`src/rtl/ex_mem_if.sv`:
```
// ex_mem_if: ALU-side bundle, data-memory handshake and writeback/redirect outputs of the EX/MEM stage.
interface ex_mem_if #(
    parameter int ADDR_W = 16,
    parameter int REG_AW = 5
);
    logic              in_valid;
    logic              in_ready;
    logic [4:0]        in_opcode;
    logic [31:0]       in_rd;
    logic [31:0]       in_rd_mem;
    logic [31:0]       in_branch;
    logic [31:0]       in_alu_result;
    logic [31:0]       in_mem_result;
    logic [31:0]       in_mem_addr;
    logic              mem_req;
    logic              mem_we;
    logic [ADDR_W-1:0] mem_addr;
    logic [31:0]       mem_wdata;
    logic              mem_ack;
    logic [31:0]       mem_rdata;
    logic              wb_valid;
    logic [REG_AW-1:0] wb_addr;
    logic [31:0]       wb_data;
    logic              br_taken;
    logic [31:0]       br_target;
    logic              mem_err;
    modport master (
        output in_valid, in_opcode, in_rd, in_rd_mem, in_branch, in_alu_result, in_mem_result, in_mem_addr,
        output mem_ack, mem_rdata,
        input  in_ready, mem_req, mem_we, mem_addr, mem_wdata, wb_valid, wb_addr, wb_data, br_taken, br_target, mem_err
    );
    modport slave (
        input  in_valid, in_opcode, in_rd, in_rd_mem, in_branch, in_alu_result, in_mem_result, in_mem_addr,
        input  mem_ack, mem_rdata,
        output in_ready, mem_req, mem_we, mem_addr, mem_wdata, wb_valid, wb_addr, wb_data, br_taken, br_target, mem_err
    );
endinterface

```
`src/rtl/ex_mem_stage.sv`:
```
// ex_mem_stage: dispatches ALU bundles to writeback, branch redirect or a watchdog-guarded data-memory access.
module ex_mem_stage #(
    parameter int ADDR_W      = 16,
    parameter int REG_AW      = 5,
    parameter int MEM_TIMEOUT = 255
) (
    input logic    clk,
    input logic    rst,
    ex_mem_if.slave bus
);
    localparam int CW = $clog2(MEM_TIMEOUT + 1);
    typedef enum logic {IDLE, MEM} state_t;
    state_t            state, nxt;
    logic [CW-1:0]     cnt;
    logic [REG_AW-1:0] dst;
    logic              acc, is_wb, is_cp, is_gp, is_br, timeout, load_done;
    always_comb begin
        acc       = bus.in_valid && state == IDLE;
        is_wb     = bus.in_opcode inside {5'd1, 5'd2, 5'd3, 5'd4, 5'd5, 5'd9, 5'd12};
        is_cp     = bus.in_opcode == 5'd6;
        is_gp     = bus.in_opcode == 5'd10;
        is_br     = bus.in_opcode == 5'd7 || (bus.in_opcode == 5'd8 && bus.in_branch != 32'd0);
        // ack on the limit edge wins over the watchdog
        timeout   = state == MEM && !bus.mem_ack && cnt == CW'(MEM_TIMEOUT - 1);
        load_done = state == MEM && bus.mem_ack && !bus.mem_we;
    end
    always_ff @(posedge clk) begin
        if (rst) begin
            state <= IDLE;
            cnt   <= '0;
        end else begin
            state <= nxt;
            cnt   <= (state == MEM && !bus.mem_ack && !timeout) ? cnt + 1'b1 : '0;
        end
    end
    always_comb begin
        nxt = state;
        if (state == IDLE)
            nxt = (acc && (is_cp || is_gp)) ? MEM : IDLE;
        else
            nxt = (bus.mem_ack || timeout) ? IDLE : MEM;
    end
    always_comb begin
        bus.in_ready = state == IDLE;
        bus.mem_req  = state == MEM;
    end
    always_ff @(posedge clk) begin
        if (rst) begin
            bus.mem_we    <= 1'b0;
            bus.mem_addr  <= '0;
            bus.mem_wdata <= '0;
            dst           <= '0;
            bus.wb_valid  <= 1'b0;
            bus.wb_addr   <= '0;
            bus.wb_data   <= '0;
            bus.br_taken  <= 1'b0;
            bus.br_target <= '0;
            bus.mem_err   <= 1'b0;
        end else begin
            bus.wb_valid <= (acc && is_wb) || load_done;
            bus.br_taken <= acc && is_br;
            bus.mem_err  <= bus.mem_err || timeout;
            if (load_done) begin
                bus.wb_addr <= dst;
                bus.wb_data <= bus.mem_rdata;
            end else if (acc && is_wb) begin
                bus.wb_addr <= bus.in_rd[REG_AW-1:0];
                bus.wb_data <= bus.in_alu_result;
            end
            if (acc && is_br) bus.br_target <= bus.in_branch;
            if (acc && (is_cp || is_gp)) begin
                bus.mem_we    <= is_cp;
                bus.mem_addr  <= is_cp ? bus.in_rd_mem[ADDR_W-1:0] : bus.in_mem_addr[ADDR_W-1:0];
                bus.mem_wdata <= is_cp ? bus.in_mem_result : 32'd0;
                dst           <= bus.in_rd_mem[REG_AW-1:0];
            end
        end
    end
endmodule

```
`src/flat_wrapper.sv`:
```
// flat-port wrapper written by rule: the top's interface ports become plain ports
module ex_mem_stage_flat 
#(
    parameter int ADDR_W      = 16,
    parameter int REG_AW      = 5,
    parameter int MEM_TIMEOUT = 255
)
  (clk, rst, bus_in_valid, bus_in_opcode, bus_in_rd, bus_in_rd_mem, bus_in_branch, bus_in_alu_result, bus_in_mem_result, bus_in_mem_addr, bus_mem_ack, bus_mem_rdata, bus_in_ready, bus_mem_req, bus_mem_we, bus_mem_addr, bus_mem_wdata, bus_wb_valid, bus_wb_addr, bus_wb_data, bus_br_taken, bus_br_target, bus_mem_err);
  ex_mem_if #(.ADDR_W(ADDR_W), .REG_AW(REG_AW)) bus_i ();
  input logic clk;
  input logic rst;
  input wire logic [$bits(bus_i.in_valid)-1:0] bus_in_valid;
  input wire logic [$bits(bus_i.in_opcode)-1:0] bus_in_opcode;
  input wire logic [$bits(bus_i.in_rd)-1:0] bus_in_rd;
  input wire logic [$bits(bus_i.in_rd_mem)-1:0] bus_in_rd_mem;
  input wire logic [$bits(bus_i.in_branch)-1:0] bus_in_branch;
  input wire logic [$bits(bus_i.in_alu_result)-1:0] bus_in_alu_result;
  input wire logic [$bits(bus_i.in_mem_result)-1:0] bus_in_mem_result;
  input wire logic [$bits(bus_i.in_mem_addr)-1:0] bus_in_mem_addr;
  input wire logic [$bits(bus_i.mem_ack)-1:0] bus_mem_ack;
  input wire logic [$bits(bus_i.mem_rdata)-1:0] bus_mem_rdata;
  output wire logic [$bits(bus_i.in_ready)-1:0] bus_in_ready;
  output wire logic [$bits(bus_i.mem_req)-1:0] bus_mem_req;
  output wire logic [$bits(bus_i.mem_we)-1:0] bus_mem_we;
  output wire logic [$bits(bus_i.mem_addr)-1:0] bus_mem_addr;
  output wire logic [$bits(bus_i.mem_wdata)-1:0] bus_mem_wdata;
  output wire logic [$bits(bus_i.wb_valid)-1:0] bus_wb_valid;
  output wire logic [$bits(bus_i.wb_addr)-1:0] bus_wb_addr;
  output wire logic [$bits(bus_i.wb_data)-1:0] bus_wb_data;
  output wire logic [$bits(bus_i.br_taken)-1:0] bus_br_taken;
  output wire logic [$bits(bus_i.br_target)-1:0] bus_br_target;
  output wire logic [$bits(bus_i.mem_err)-1:0] bus_mem_err;
  assign bus_i.in_valid = bus_in_valid;
  assign bus_i.in_opcode = bus_in_opcode;
  assign bus_i.in_rd = bus_in_rd;
  assign bus_i.in_rd_mem = bus_in_rd_mem;
  assign bus_i.in_branch = bus_in_branch;
  assign bus_i.in_alu_result = bus_in_alu_result;
  assign bus_i.in_mem_result = bus_in_mem_result;
  assign bus_i.in_mem_addr = bus_in_mem_addr;
  assign bus_i.mem_ack = bus_mem_ack;
  assign bus_i.mem_rdata = bus_mem_rdata;
  assign bus_in_ready = bus_i.in_ready;
  assign bus_mem_req = bus_i.mem_req;
  assign bus_mem_we = bus_i.mem_we;
  assign bus_mem_addr = bus_i.mem_addr;
  assign bus_mem_wdata = bus_i.mem_wdata;
  assign bus_wb_valid = bus_i.wb_valid;
  assign bus_wb_addr = bus_i.wb_addr;
  assign bus_wb_data = bus_i.wb_data;
  assign bus_br_taken = bus_i.br_taken;
  assign bus_br_target = bus_i.br_target;
  assign bus_mem_err = bus_i.mem_err;
  ex_mem_stage #(.ADDR_W(ADDR_W), .REG_AW(REG_AW), .MEM_TIMEOUT(MEM_TIMEOUT)) u_core (.clk(clk), .rst(rst), .bus(bus_i));
endmodule
```
`config.mk`:
```
export PLATFORM = ihp-sg13g2
export DESIGN_NAME = ex_mem_stage_flat
export DESIGN_NICKNAME = d
export VERILOG_FILES = /design/src/rtl/ex_mem_if.sv /design/src/rtl/ex_mem_stage.sv /design/src/flat_wrapper.sv
export SDC_FILE = /design/constraint.sdc
export NUM_CORES = 1
export LEC_CHECK = 0
export ABC_CLOCK_PERIOD_IN_PS = 4200
export BUFFER_PORTS_ARGS = -buffer_cell sg13g2_buf_4
export CAP_MARGIN = 20
export CORE_ASPECT_RATIO = 1.5
export CORE_MARGIN = 24
export CORE_UTILIZATION = 40
export CTS_BUF_LIST = sg13g2_buf_2 sg13g2_buf_4 sg13g2_buf_8
export DETAILED_ROUTE_END_ITERATION = 8
export HOLD_SLACK_MARGIN = 0.12
export PLACE_DENSITY = 0.7
export SLEW_MARGIN = 20
export SYNTH_ARGS = -nofsm -noshare
export SYNTH_HDL_FRONTEND = slang
export SYNTH_SLANG_ARGS = --single-unit
```
`constraint.sdc`:
```
create_clock -name clk -period 4.2 [get_ports clk]
set_clock_uncertainty 0.2 [all_clocks]
set_input_delay 0.63 -clock clk [delete_from_list [all_inputs] [get_ports clk]]
set_output_delay 0.63 -clock clk [all_outputs]
set_load 0.02 [all_outputs]
```
* After elaboration in Yosys (flattened, before gate mapping) *
Index checks and enable logic that the tools add are counted.

operators by class
  add/sub/neg operators = 1
  eq/ne operators = 12
  multiplexer cells = 9
  bitwise operators = 2
  reductions and logical operators = 22

operators with widths
  operator             number
  $mux 32              3
  $reduce_bool 32->1   1
  $eq 5x3->1 const B   4
  $eq 5x4->1 const B   4
  $mux 16              1
  $eq 5x2->1 const B   2
  $logic_and 1x1->1    10
  $mux 5               2
  $add 8x1->8 const B  1
  $eq 8x8->1 const B   1
  $reduce_bool 7->1    1
  $eq 5x1->1 const B   1
  $logic_or 1x1->1     5
  $logic_not 1->1      3
  $mux 1               3
  $not 1->1            2
  $reduce_bool 2->1    1
  $reduce_or 2->1      1

word-level totals
  bits in registers = 135
  bits of input ports = 233
  output and inout bits = 123
  word-level logic and storage cells = 58

* Logic depth before layout (Yosys ltp) *
Gate-level depths: netlist (run 1).

  word-level depth = 7
  depth in mapped cells = 7

* Least setup slack after synthesis (run 1) *
Ideal clock, no wire load.

  path kind = input to register
  from = input bus_in_branch[25]
  to = register, netlist name u_core.bus.br_target[10]
  library setup time = 0.117 ns
  data arrival time = 1.471 ns
  data required time = 3.883 ns
  path slack = 2.412 ns
  stages on the path = 7
  path buffers = 2
  cell sequence = nor4_2 -> nand4_1 -> or2_1 -> a221oi_1 -> buf_8 -> buf_16 -> a21o_1

between the ends
  cells in the longest elaborated chain, start to end = 4

RTL lines
  item                line                text
  start: declaration  flat_wrapper.sv:16  input wire logic [$bits(bus_i.in_branch)-1:0] bus_in_branch;
  $reduce_bool 32->1  ex_mem_stage.sv:22  is_br = bus.in_opcode == 5'd7 || (bus.in_opcode == 5'd8 && bus.in_branch != 32'd0);
  $logic_and 1x1->1   ex_mem_stage.sv:22
  $logic_or 1x1->1    ex_mem_stage.sv:22
  $logic_and 1x1->1   ex_mem_stage.sv:70  if (acc && is_br) bus.br_target <= bus.in_branch;

Every way passes these cells.
A chain may end at the register's enable or synchronous reset.

* Final worst setup path (run 1) *
  from = input bus_in_branch[25]
  to = register, netlist name u_core.bus.br_target[28]

between the ends
  cells in the longest elaborated chain, start to end = 4

RTL lines
  item                line
  $reduce_bool 32->1  ex_mem_stage.sv:22
  $logic_and 1x1->1   ex_mem_stage.sv:22
  $logic_or 1x1->1    ex_mem_stage.sv:22
  $logic_and 1x1->1   ex_mem_stage.sv:70

Every way passes these cells.

==> results.ini, run 1 <==
[run_status]
status=complete, but fails checks
violations=max-fanout violations

[synthesis]
synth_area_mm2=0.0124
synth_comb_area_leader=simple AND/OR/NAND/NOR gates
synthCells=680
yosys.cell_types.count=30
synth_xor_area_share_pct=0.940
synth_compound_area_share_pct=9.16
ys_seq_elements=135
synth_area_leaders=dfrbpq_1 (54%), mux2_1 (7.8%), nor2_1 (6.9%)
seq_area_frac_synth_pct=53.5
yosys_warnings=1
synthMuxAreaShare_pct=7.78
yosys.area_share.simple_pct=21.7
avgSynthCellArea_um2=18.2
yosysTopAreaCellShare_pct=53.5
yosysTopAreaCell=dfrbpq_1

[grt]
grt_pass1_wl_um=50500
grt_antenna_before_repair=0
grt_usage_pct=8.99
grt_max_degree=17
grt_overflow=0
grt_pass1_vias=6787

[timing]
fin_hold_ws_ns=0.115
setup_viol_count_final=0
clock.fmax_mhz=448
hold_viol=0
slew_violations=0
tns_ns=0
drv_fanout=1
period_minus_slack_ns=2.23
tightestPinTransition_ns=0.476
grt_setup_unrepaired=false
relSlewSlack_pct=81.0
post-route-period-util_pct=53.2

[pwr]
switching_share_pct=16.6
netSwitchingPower_mw=0.556
clkPwrFrac_pct=38.3
seqPwrFrac_pct=53.5
power.internal_mw=2.80
pwr-share-comb_pct=8.2
peakVddDrop_mv=1.65
power_leakage_nw=818
p_per_area_mw_per_mm2=170

[clock_tree]
cts.path.max_buffers=3
post_cts.repair.setup_buffers=0
cts_root_buf=buf_8
cts_inserted_buffers=49
clock-sinks=135
ctsResizeCount=0
ctsHoldBuffers=71
cts_tree=done
htreeDepth=5
clock_latency_ns=0.30
clk_pin_slew_ns=0.03

[setup_path]
cp_slowest_stage_delay_ns=0.28
end_kind=flip-flop
crit_type=input port to flip-flop
reg2reg_slack_ns=2.31
critPathArrivalTime_ns=2.21
path_cells=buf_4 > nor4_2 > nand4_1 > or2_1 > a221oi_1 > buf_1 > buf_1 > buf_1 > a21o_1
reg2regPathDepth=7
critPathMaxFanout=8
rr_endpoint=u_core.bus.mem_wdata[16]$_SDFFE_PP0P_
crit_path_start_kind=input port
critPathMostFrequentCell=buf_1
cp.required_ns=4.18
r2r-start=u_core.bus.mem_req$_SDFF_PP0_
slowest_stage=a221oi_1

[floorplan]
rows=56
start_util_pct=40.8
die_h_um=263
core_area_mm2=0.0303
die_w_um=191
taps=0
ios=356
die_area_mm2=0.0504

[route]
vias=6316
drt-pass1-iter-count=4
via_per_inst=5.04
drtIter0Drc=235
drc=0
antenna_left=0
wirelength_um=34200
wl_per_cell_um=27.3

[place]
gp_congestion=0.598
hpwl_um=27500
dp_cells=1125
io_buffers=296
place_area_mm2=0.0173

[finish]
fillerInstances=1558
fin_nets=1480
stdcell_count=1252
final_util_pct=65.0
diodes=0
drive_above_1_share_pct=28.6
final_area_mm2=0.0197
syn_to_final_growth_pct=59.4

[hold_path]
worstHoldEndpoint=u_core.bus.br_target[20]$_SDFFE_PP0P_
hp-start=u_core.bus.br_target[20]$_SDFFE_PP0P_
min_path_type=flip-flop to flip-flop
whs_path_depth=1

[flow_run]
drv_cap=0

## registers in the layout, summed over array words and instances, names as in the netlist
signal / count
u_core.bus.mem_wdata: 32
u_core.bus.mem_err: 1
u_core.bus.mem_we: 1
u_core.bus.br_taken: 1
u_core.bus.mem_req: 1
u_core.cnt: 8
u_core.bus.br_target: 32
u_core.bus.wb_addr: 5
u_core.dst: 5
u_core.bus.wb_valid: 1
u_core.bus.wb_data: 32
u_core.bus.mem_addr: 16
## stage by stage
stage                     total power [mW]  setup WS (ns)
after floorplan                       1.92           2.41
after global placement                2.07           1.63
after global routing                  3.46           1.86
final                                 3.36           1.97
after detailed placement              2.07           1.65
after CTS                             3.37           1.95
## cell families (layout without fill, tap and decap cells)
kind of cell              count (synthesis)  count (layout)
and+or+nand+nor                         311             311
DFF                                     135             135
AOI/OAI and AO/OA                       110             110
buffers and inverters                    62             500
muxes                                    53              53
xor gates and xnor gates                  8               8
other                                     1             135
## cell usage after synthesis
| cell | instances |
|---|---|
| buf_1 | 26 |
| nand2b_1 | 34 |
| tiehi | 1 |
| or4_1 | 1 |
| buf_2 | 4 |
| o21ai_1 | 1 |
| mux2_1 | 53 |
| nor3_1 | 55 |
| xor2_1 | 6 |
| nand2_1 | 47 |
| nor3_2 | 2 |
| dfrbpq_1 | 135 |
| buf_4 | 13 |
| nor2_1 | 117 |
| and4_1 | 2 |
| a21oi_1 | 73 |
| inv_2 | 1 |
| buf_16 | 3 |
| and3_1 | 1 |
| or2_1 | 1 |
| nor4_2 | 9 |
| inv_1 | 4 |
| xnor2_1 | 2 |
| a21o_1 | 34 |
| a221oi_1 | 2 |
| nand2_2 | 1 |
| nand3b_1 | 1 |
| nand3_1 | 36 |
| nand4_1 | 4 |
| buf_8 | 11 |
## layout by cell type (no fill, tap or decap), types with 49 or more instances in the layout
| cell | netlist | final |
|---|---|---|
| buf_1 | 26 | 72 |
| nor3_1 | 55 | 55 |
| nor2_1 | 117 | 117 |
| dlygate4sd3_1 | 0 | 71 |
| buf_4 | 13 | 296 |
| a21oi_1 | 73 | 73 |
| dfrbpq_1 | 135 | 135 |
| buf_8 | 11 | 49 |
| tiehi | 1 | 135 |
| mux2_1 | 53 | 53 |
## layout make-up
class	count	area (um^2)	share of cell area, %
Sequential cell	135	6610	33.6
Timing Repair Buffer	439	5980	30.4
Multi-Input combinational cell	482	4900	24.9
Clock buffer	49	1160	5.87
Tie cell	135	980	4.98
Clock inverter	7	38.1	0.194
Inverter	5	29.0	0.147
## worst max-delay path, delay by kind of cell
family,cells,cell delay [ns]
AOI/OAI and AO/OA,2,0.43
buffers and inverters,4,0.65
and+or+nand+nor,3,0.52
## worst max-delay path by stage
stage | from | to | slack, ns | cells after the start
2_1_floorplan | bus_in_branch[25] | u_core.bus.br_target[10]$_SDFFE_PP0P_ | 2.41 | 7
3_3_place_gp | bus_in_branch[24] | u_core.bus.br_target[21]$_SDFFE_PP0P_ | 1.63 | 9
4_1_cts | bus_in_branch[25] | u_core.bus.br_target[28]$_SDFFE_PP0P_ | 1.95 | 9
5_1_grt | bus_in_opcode[3] | u_core.bus.mem_addr[15]$_SDFFE_PP0P_ | 1.86 | 9
6_report | bus_in_branch[25] | u_core.bus.br_target[28]$_SDFFE_PP0P_ | 1.97 | 9
3_5_place_dp | bus_in_branch[25] | u_core.bus.br_target[28]$_SDFFE_PP0P_ | 1.65 | 9
## routing by layer
metal | routed length [um] | up-vias | GRT usage (%)
Metal1 | - | 3448 | -
Metal2 | 18000 | 2805 | 22.3
Metal3 | 15800 | 63 | 14.5
Metal4 | 361 | 0 | 0
Metal5 | 0 | - | 0
## power by group through the flow
stage	combinational, mW	sequential [mW]	clock, mW
2_1_floorplan	0.100	1.82	0
5_1_grt	0.299	1.80	1.36
3_3_place_gp	0.259	1.81	0
6_report	0.275	1.79	1.29
3_5_place_dp	0.260	1.81	0
4_1_cts	0.275	1.79	1.30
Power figures use the tool's default switching activity.
==> run 2, diff against run 1 <==
ABC_AREA = 1   (was default)
ABC_CLOCK_PERIOD_IN_PS = 2000   (was 4200)
PLACE_DENSITY = 0.73   (was 0.7)
clock period = 2 ns   (was 4.2 ns; I/O delays follow)
==> run 2 against run 1 <==
Net effect:
- the flow still finishes with violations (max-fanout violations)
- via count grew 16%
- setup slack lost 1.8 ns
- die area shrank 2.7%
- critical path type is now flip-flop to flip-flop
==> results.ini, run 2 <==
[run_status]
status=complete, but fails checks
violations=max-fanout violations

[floorplan]
taps=0
start_util_pct=40.8
rows=55
die_area_mm2=0.0490
die_h_um=259
core_area_mm2=0.0292
ios=356
die_w_um=189

[clock_tree]
clock-sinks=135
clk_pin_slew_ns=0.02
cts_root_buf=buf_8
htreeDepth=5
clock_latency_ns=0.29
post_cts.repair.setup_buffers=0
cts_tree=done
cts.path.max_buffers=3
cts_inserted_buffers=49

[synthesis]
ys_seq_elements=135
synthCells=745
synth_flop_cell=dfrbpq_1
yosys_warnings=1
seq_area_frac_synth_pct=55.5
synth_area_leaders=dfrbpq_1 (55%), a21oi_1 (7.5%), nand2_1 (5.1%)
yosysTopAreaCellShare_pct=55.5
yosysTopAreaCell=dfrbpq_1
yosysMostFrequentCell=dfrbpq_1
avgSynthCellArea_um2=16.0
synth_area_mm2=0.0119
synth_commonest_cells=dfrbpq_1 (135), a21oi_1 (99), nand2_1 (83)
yosys.cell_types.count=25

[timing]
tns_ns=0
drv_fanout=1
slew_violations=0
hold_viol=0
relSlewSlack_pct=91.7
grt_setup_unrepaired=false
finalWorstSetupSlack_ns=0.162
tightestPinTransition_ns=0.209
clock.fmax_mhz=544
setup_viol_count_final=0
period_minus_slack_ns=1.84
post-route-period-util_pct=91.9

[pwr]
p_per_area_mw_per_mm2=340
peakVddDrop_mv=6.31
power_leakage_nw=715
fin_total_pwr_mw=7.26

[finish]
final_area_mm2=0.0213
fin_nets=1668
multi_input_area_mm2=0.00431
final-seq-area_mm2=0.00661
diodes=0
fillerInstances=1252
drive_above_1_share_pct=25.1
syn_to_final_growth_pct=78.9
reg_top3=u_core.bus.br_target: 32 flops, u_core.bus.mem_wdata: 32 flops, u_core.bus.wb_data: 32 flops
stdcell_count=1440
final_common_cell=buf_4
final_cell_mix=buf_4 (297), dlygate4sd3_1 (176), dfrbpq_1 (135), tiehi (135), a21oi_1 (99)

[setup_path]
crit_type=flip-flop to flip-flop
critPathArrivalTime_ns=1.81
slowest_stage=dlygate4sd3_1
critPathMaxFanout=8
critPathMostFrequentCell=buf_2
end_kind=flip-flop
path_cells=inv_2 > and3_1 > nand3_1 > buf_2 > buf_2 > buf_1 > a221oi_1 > dlygate4sd3_1
crit_path_start_kind=flip-flop
cp.required_ns=1.97
cp_slowest_stage_delay_ns=0.40

[place]
hpwl_um=27800
place_ws_ns=0.252
dp_cells=1208
gp_congestion=0.581
io_buffers=296
place_area_mm2=0.0173

[flow_run]
drv_cap=0

[grt]
grt_antenna_before_repair=0
grt_pass1_wl_um=57500
grt_overflow=0
grt_usage_pct=10.5
grt_pass1_vias=7440
grt_max_degree=17

[route]
antenna_left=0
wl_per_cell_um=26.9
wirelength_um=38700
drt-pass1-iter-count=4
drtIter0Drc=572
vias=7320
via_per_inst=5.08
drc=0

[hold_path]
min_path_type=flip-flop to flip-flop

-- run 2: changes by cell type in the layout (fill, tap and decap cells not counted), sizes merged, moves of 8 or more --
cell,delta
dlygate4sd3,+105
nor2b,+66
inv,+62
nor2,-58
mux2,-53
nor3,-51
o21ai,+43
nand2,+36
a21o,-34
a22oi,+32
a21oi,+26
buf,+19
a221oi,+14
nor4,-8
-- run 2: final cells by class --
type	count	area share, %
Sequential cell	135	31.0
Multi-Input combinational cell	484	20.2
Inverter	67	1.73
Clock buffer	49	5.42
Timing Repair Buffer	563	36.9
Clock inverter	7	0.179
Tie cell	135	4.59
-- run 2: metal layers --
layer   vias to the layer above  global-route usage, %  wire (um)
Metal1                     3836                      -          -
Metal2                     3287                   28.7      21900
Metal4                        2                  0.179       1420
Metal5                        -                      0          1
Metal3                      195                   14.5      15300
-- run 2: worst paths after layout --
kind	startpoint	endpoint	slack, ns	depth (start not counted)
worst max-delay path	u_core.bus.mem_req$_SDFF_PP0_	u_core.bus.mem_addr[2]$_SDFFE_PP0P_	0.16	8
worst min-delay path	u_core.bus.mem_addr[3]$_SDFFE_PP0P_	u_core.bus.mem_addr[3]$_SDFFE_PP0P_	0.11	2
worst max register to register	u_core.bus.mem_req$_SDFF_PP0_	u_core.bus.mem_addr[2]$_SDFFE_PP0P_	0.16	8
worst min register to register	u_core.bus.mem_addr[3]$_SDFFE_PP0P_	u_core.bus.mem_addr[3]$_SDFFE_PP0P_	0.11	2
-- run 2: logic make-up after synthesis --
kind of cell	count (synthesis)	share of synthesized area, %
AND/OR/NAND/NOR	293	20.4
AO/OA/AOI/OAI	191	15.7
flip-flops	135	55.5
other	1	0.0609
buffers and inverters	125	8.38
-- run 2: power breakdown --
group          switching (mW)  internal [mW]  total, mW
clock network           0.912           1.80       2.71
logic                   0.296          0.477      0.773
registers              0.0264           3.75       3.78
total                    1.23           6.03       7.26
-- run 2: metrics by stage --
stage,util (%),hold slack [ns]
finish,73.0,0.113
global route,73.0,0.127
CTS,72.9,0.120
detailed placement,59.0,0.0881
global placement,59.0,0.0697
floorplan,-,0.0557
-- run 2: timing repair --
action | CTS | global route
hold endpoints to repair | 128 | 0
endpoints found under the setup margin | 0 | 12
resized for setup | 0 | 3
hold buffers | 176 | 0
-- run 2: worst max-delay path, delay by kind of cell (launching register included) --
kind	cells	cell delay (ns)
AO/OA/AOI/OAI	1	0.16
AND/OR/NAND/NOR	2	0.29
flip-flops	1	0.21
buffers and inverters	5	0.87
==> run 3, diff against run 2 <==
ABC_CLOCK_PERIOD_IN_PS = 1800   (was 2000)
CORE_MARGIN = 20   (was 24)
PLACE_DENSITY = 0.7   (was 0.73)
clock period = 1.8 ns   (was 2 ns; I/O delays follow)
==> run 3 against run 2 <==
Net effect:
- the flow still finishes with violations (max-fanout violations)
- flip-flop and latch count unchanged
- final cell count increased by 1.0%
- first-iteration DRC count decreased by 34%
- hold slack got worse by 0.0022 ns
- register-to-register slack got worse by 0.08 ns
==> results.ini, run 3 (synthesized netlist as in run 2, its figures left out) <==
[hold_path]
hp-start=u_core.bus.mem_addr[11]$_SDFFE_PP0P_
worstHoldEndpoint=u_core.bus.mem_addr[11]$_SDFFE_PP0P_
min_path_type=flip-flop to flip-flop
whs_path_depth=2

[finish]
fin_nets=1683
final_util_pct=74.1
diodes=0
final_cell_mix=buf_4 (304), dlygate4sd3_1 (184), tiehi (135)
fillerInstances=1214
stdcell_count=1455
reg_top3=u_core.bus.br_target: 32 flops, u_core.bus.mem_wdata: 32 flops, u_core.bus.wb_data: 32 flops
drive_above_1_share_pct=26.3
final_common_cell=buf_4
syn_to_final_growth_pct=81.7
final_area_mm2=0.0217

[clock_tree]
clock-sinks=135
cts_inserted_buffers=49
htreeDepth=5
clock_latency_ns=0.30
cts_root_buf=buf_8
cts.path.max_buffers=3
clk_pin_slew_ns=0.02
cts_tree=done

[grt]
grt_antenna_before_repair=0
globalRoutemetal3Util_pct=15.8
grt_pass1_vias=7620
grt_use_metal4_pct=0.515
grt_overflow=0
busiest_layer=Metal2
grt_pass1_wl_um=56300
grt_usage_pct=11.1
grt_max_degree=17
gr-usage-metal2_pct=30.0

[place]
hpwl_um=26300
place_ws_ns=0.0992
io_buffers=296
dp_cells=1211
gp_congestion=0.608
place_area_mm2=0.0173

[setup_path]
reg2regPathDepth=8
critPathMaxFanout=8
cp_num_buf_inv=6
crit_type=input port to flip-flop
reg2reg_slack_ns=0.08
cp.required_ns=1.77
crit_path_start_kind=input port
end_kind=flip-flop
critPathArrivalTime_ns=1.71
rr_endpoint=u_core.bus.wb_data[4]$_SDFFE_PP0P_
r2r-start=u_core.bus.mem_we$_SDFFE_PP0P_
slowest_stage=dlygate4sd3_1
cp_slowest_stage_delay_ns=0.39
path_cells=dlygate4sd3_1 > buf_4 > inv_1 > buf_2 > buf_2 > o21ai_1 > a21oi_1 > dlygate4sd3_1
critPathTopFamily=buffers and inverters

[timing]
relSlewSlack_pct=91.9
tightestPinTransition_ns=0.204
drv_fanout=1
tns_ns=0
clock.fmax_mhz=574
fin_hold_ws_ns=0.111
hold_viol=0
finalWorstSetupSlack_ns=0.0579
period_minus_slack_ns=1.74
slew_violations=0
grt_setup_unrepaired=true
setup_viol_count_final=0
post-route-period-util_pct=96.8

[floorplan]
rows=55
die_w_um=181
die_h_um=251
ios=356
core_area_mm2=0.0292
taps=0
start_util_pct=40.8
die_area_mm2=0.0455

[route]
drtIter0Drc=378
antenna_left=0
wirelength_um=38200
wl_per_cell_um=26.2
drc=0
via_per_inst=5.05
drt-pass1-iter-count=4
vias=7351

[pwr]
p_per_area_mw_per_mm2=375
power_leakage_nw=706
fin_total_pwr_mw=8.12
peakVddDrop_mv=7.82

[flow_run]
drv_cap=0

[run_status]
status=complete, but fails checks
violations=max-fanout violations

-- run 3: changes by cell type in the layout (fill, tap and decap cells not counted), sizes merged --
| cell | previous run | this run |
|---|---|---|
| dlygate4sd3 | 176 | 184 |
| buf | 436 | 443 |
-- run 3: repair_timing --
item	in CTS	in global routing
gates resized for setup	0	26
hold endpoints to repair	126	0
setup buffers	0	4
hold buffers	185	0
endpoints found under the setup margin	0	51
-- run 3: final cells by class --
type                            count  area, um^2  area share [%]
Sequential cell                   135        6620            30.5
Inverter                           67         368            1.70
Multi-Input combinational cell    484        4320            19.9
Clock buffer                       49        1160            5.33
Tie cell                          135         980            4.52
Clock inverter                      7        38.1           0.176
Timing Repair Buffer              578        8190            37.8
-- run 3: worst max-delay path by stage --
stage | cells past startpoint | start | slack [ns] | end
final | 8 | rst | 0.06 | u_core.bus.wb_data[18]$_SDFFE_PP0P_
after global routing | 9 | u_core.bus.mem_req$_SDFF_PP0_ | -0.01 | u_core.bus.mem_wdata[19]$_SDFFE_PP0P_
after CTS | 8 | u_core.bus.mem_req$_SDFF_PP0_ | 0.0002 | u_core.bus.mem_addr[3]$_SDFFE_PP0P_
after detailed placement | 11 | bus_in_opcode[1] | 0.1 | u_core.bus.wb_data[19]$_SDFFE_PP0P_
after global placement | 11 | bus_in_opcode[1] | 0.13 | u_core.bus.wb_data[19]$_SDFFE_PP0P_
after floorplan | 9 | u_core.bus.mem_req$_SDFF_PP0_ | 0.44 | u_core.bus.mem_wdata[10]$_SDFFE_PP0P_
-- run 3: worst register-to-register path: stages (launching register included) --
cell,delay (ns)
dfrbpq_1,0.19
nand3b_1,0.15
buf_4,0.14
buf_1,0.14
buf_1,0.14
nor2b_1,0.07
a21oi_1,0.04
dlygate4sd3_1,0.40
a21oi_1,0.10
-- run 3: layer usage --
metal	vias to the layer above	wire length, um
Metal3	150	15500
Metal5	-	0
Metal1	3857	-
Metal2	3344	21600
Metal4	0	1100
-- run 3: power breakdown --
group / total (mW) / internal (mW) / switching [mW]
clock network: 3.04 / 2.00 / 1.04
registers: 4.20 / 4.17 / 0.0281
logic: 0.888 / 0.551 / 0.336
total: 8.12 / 6.72 / 1.40
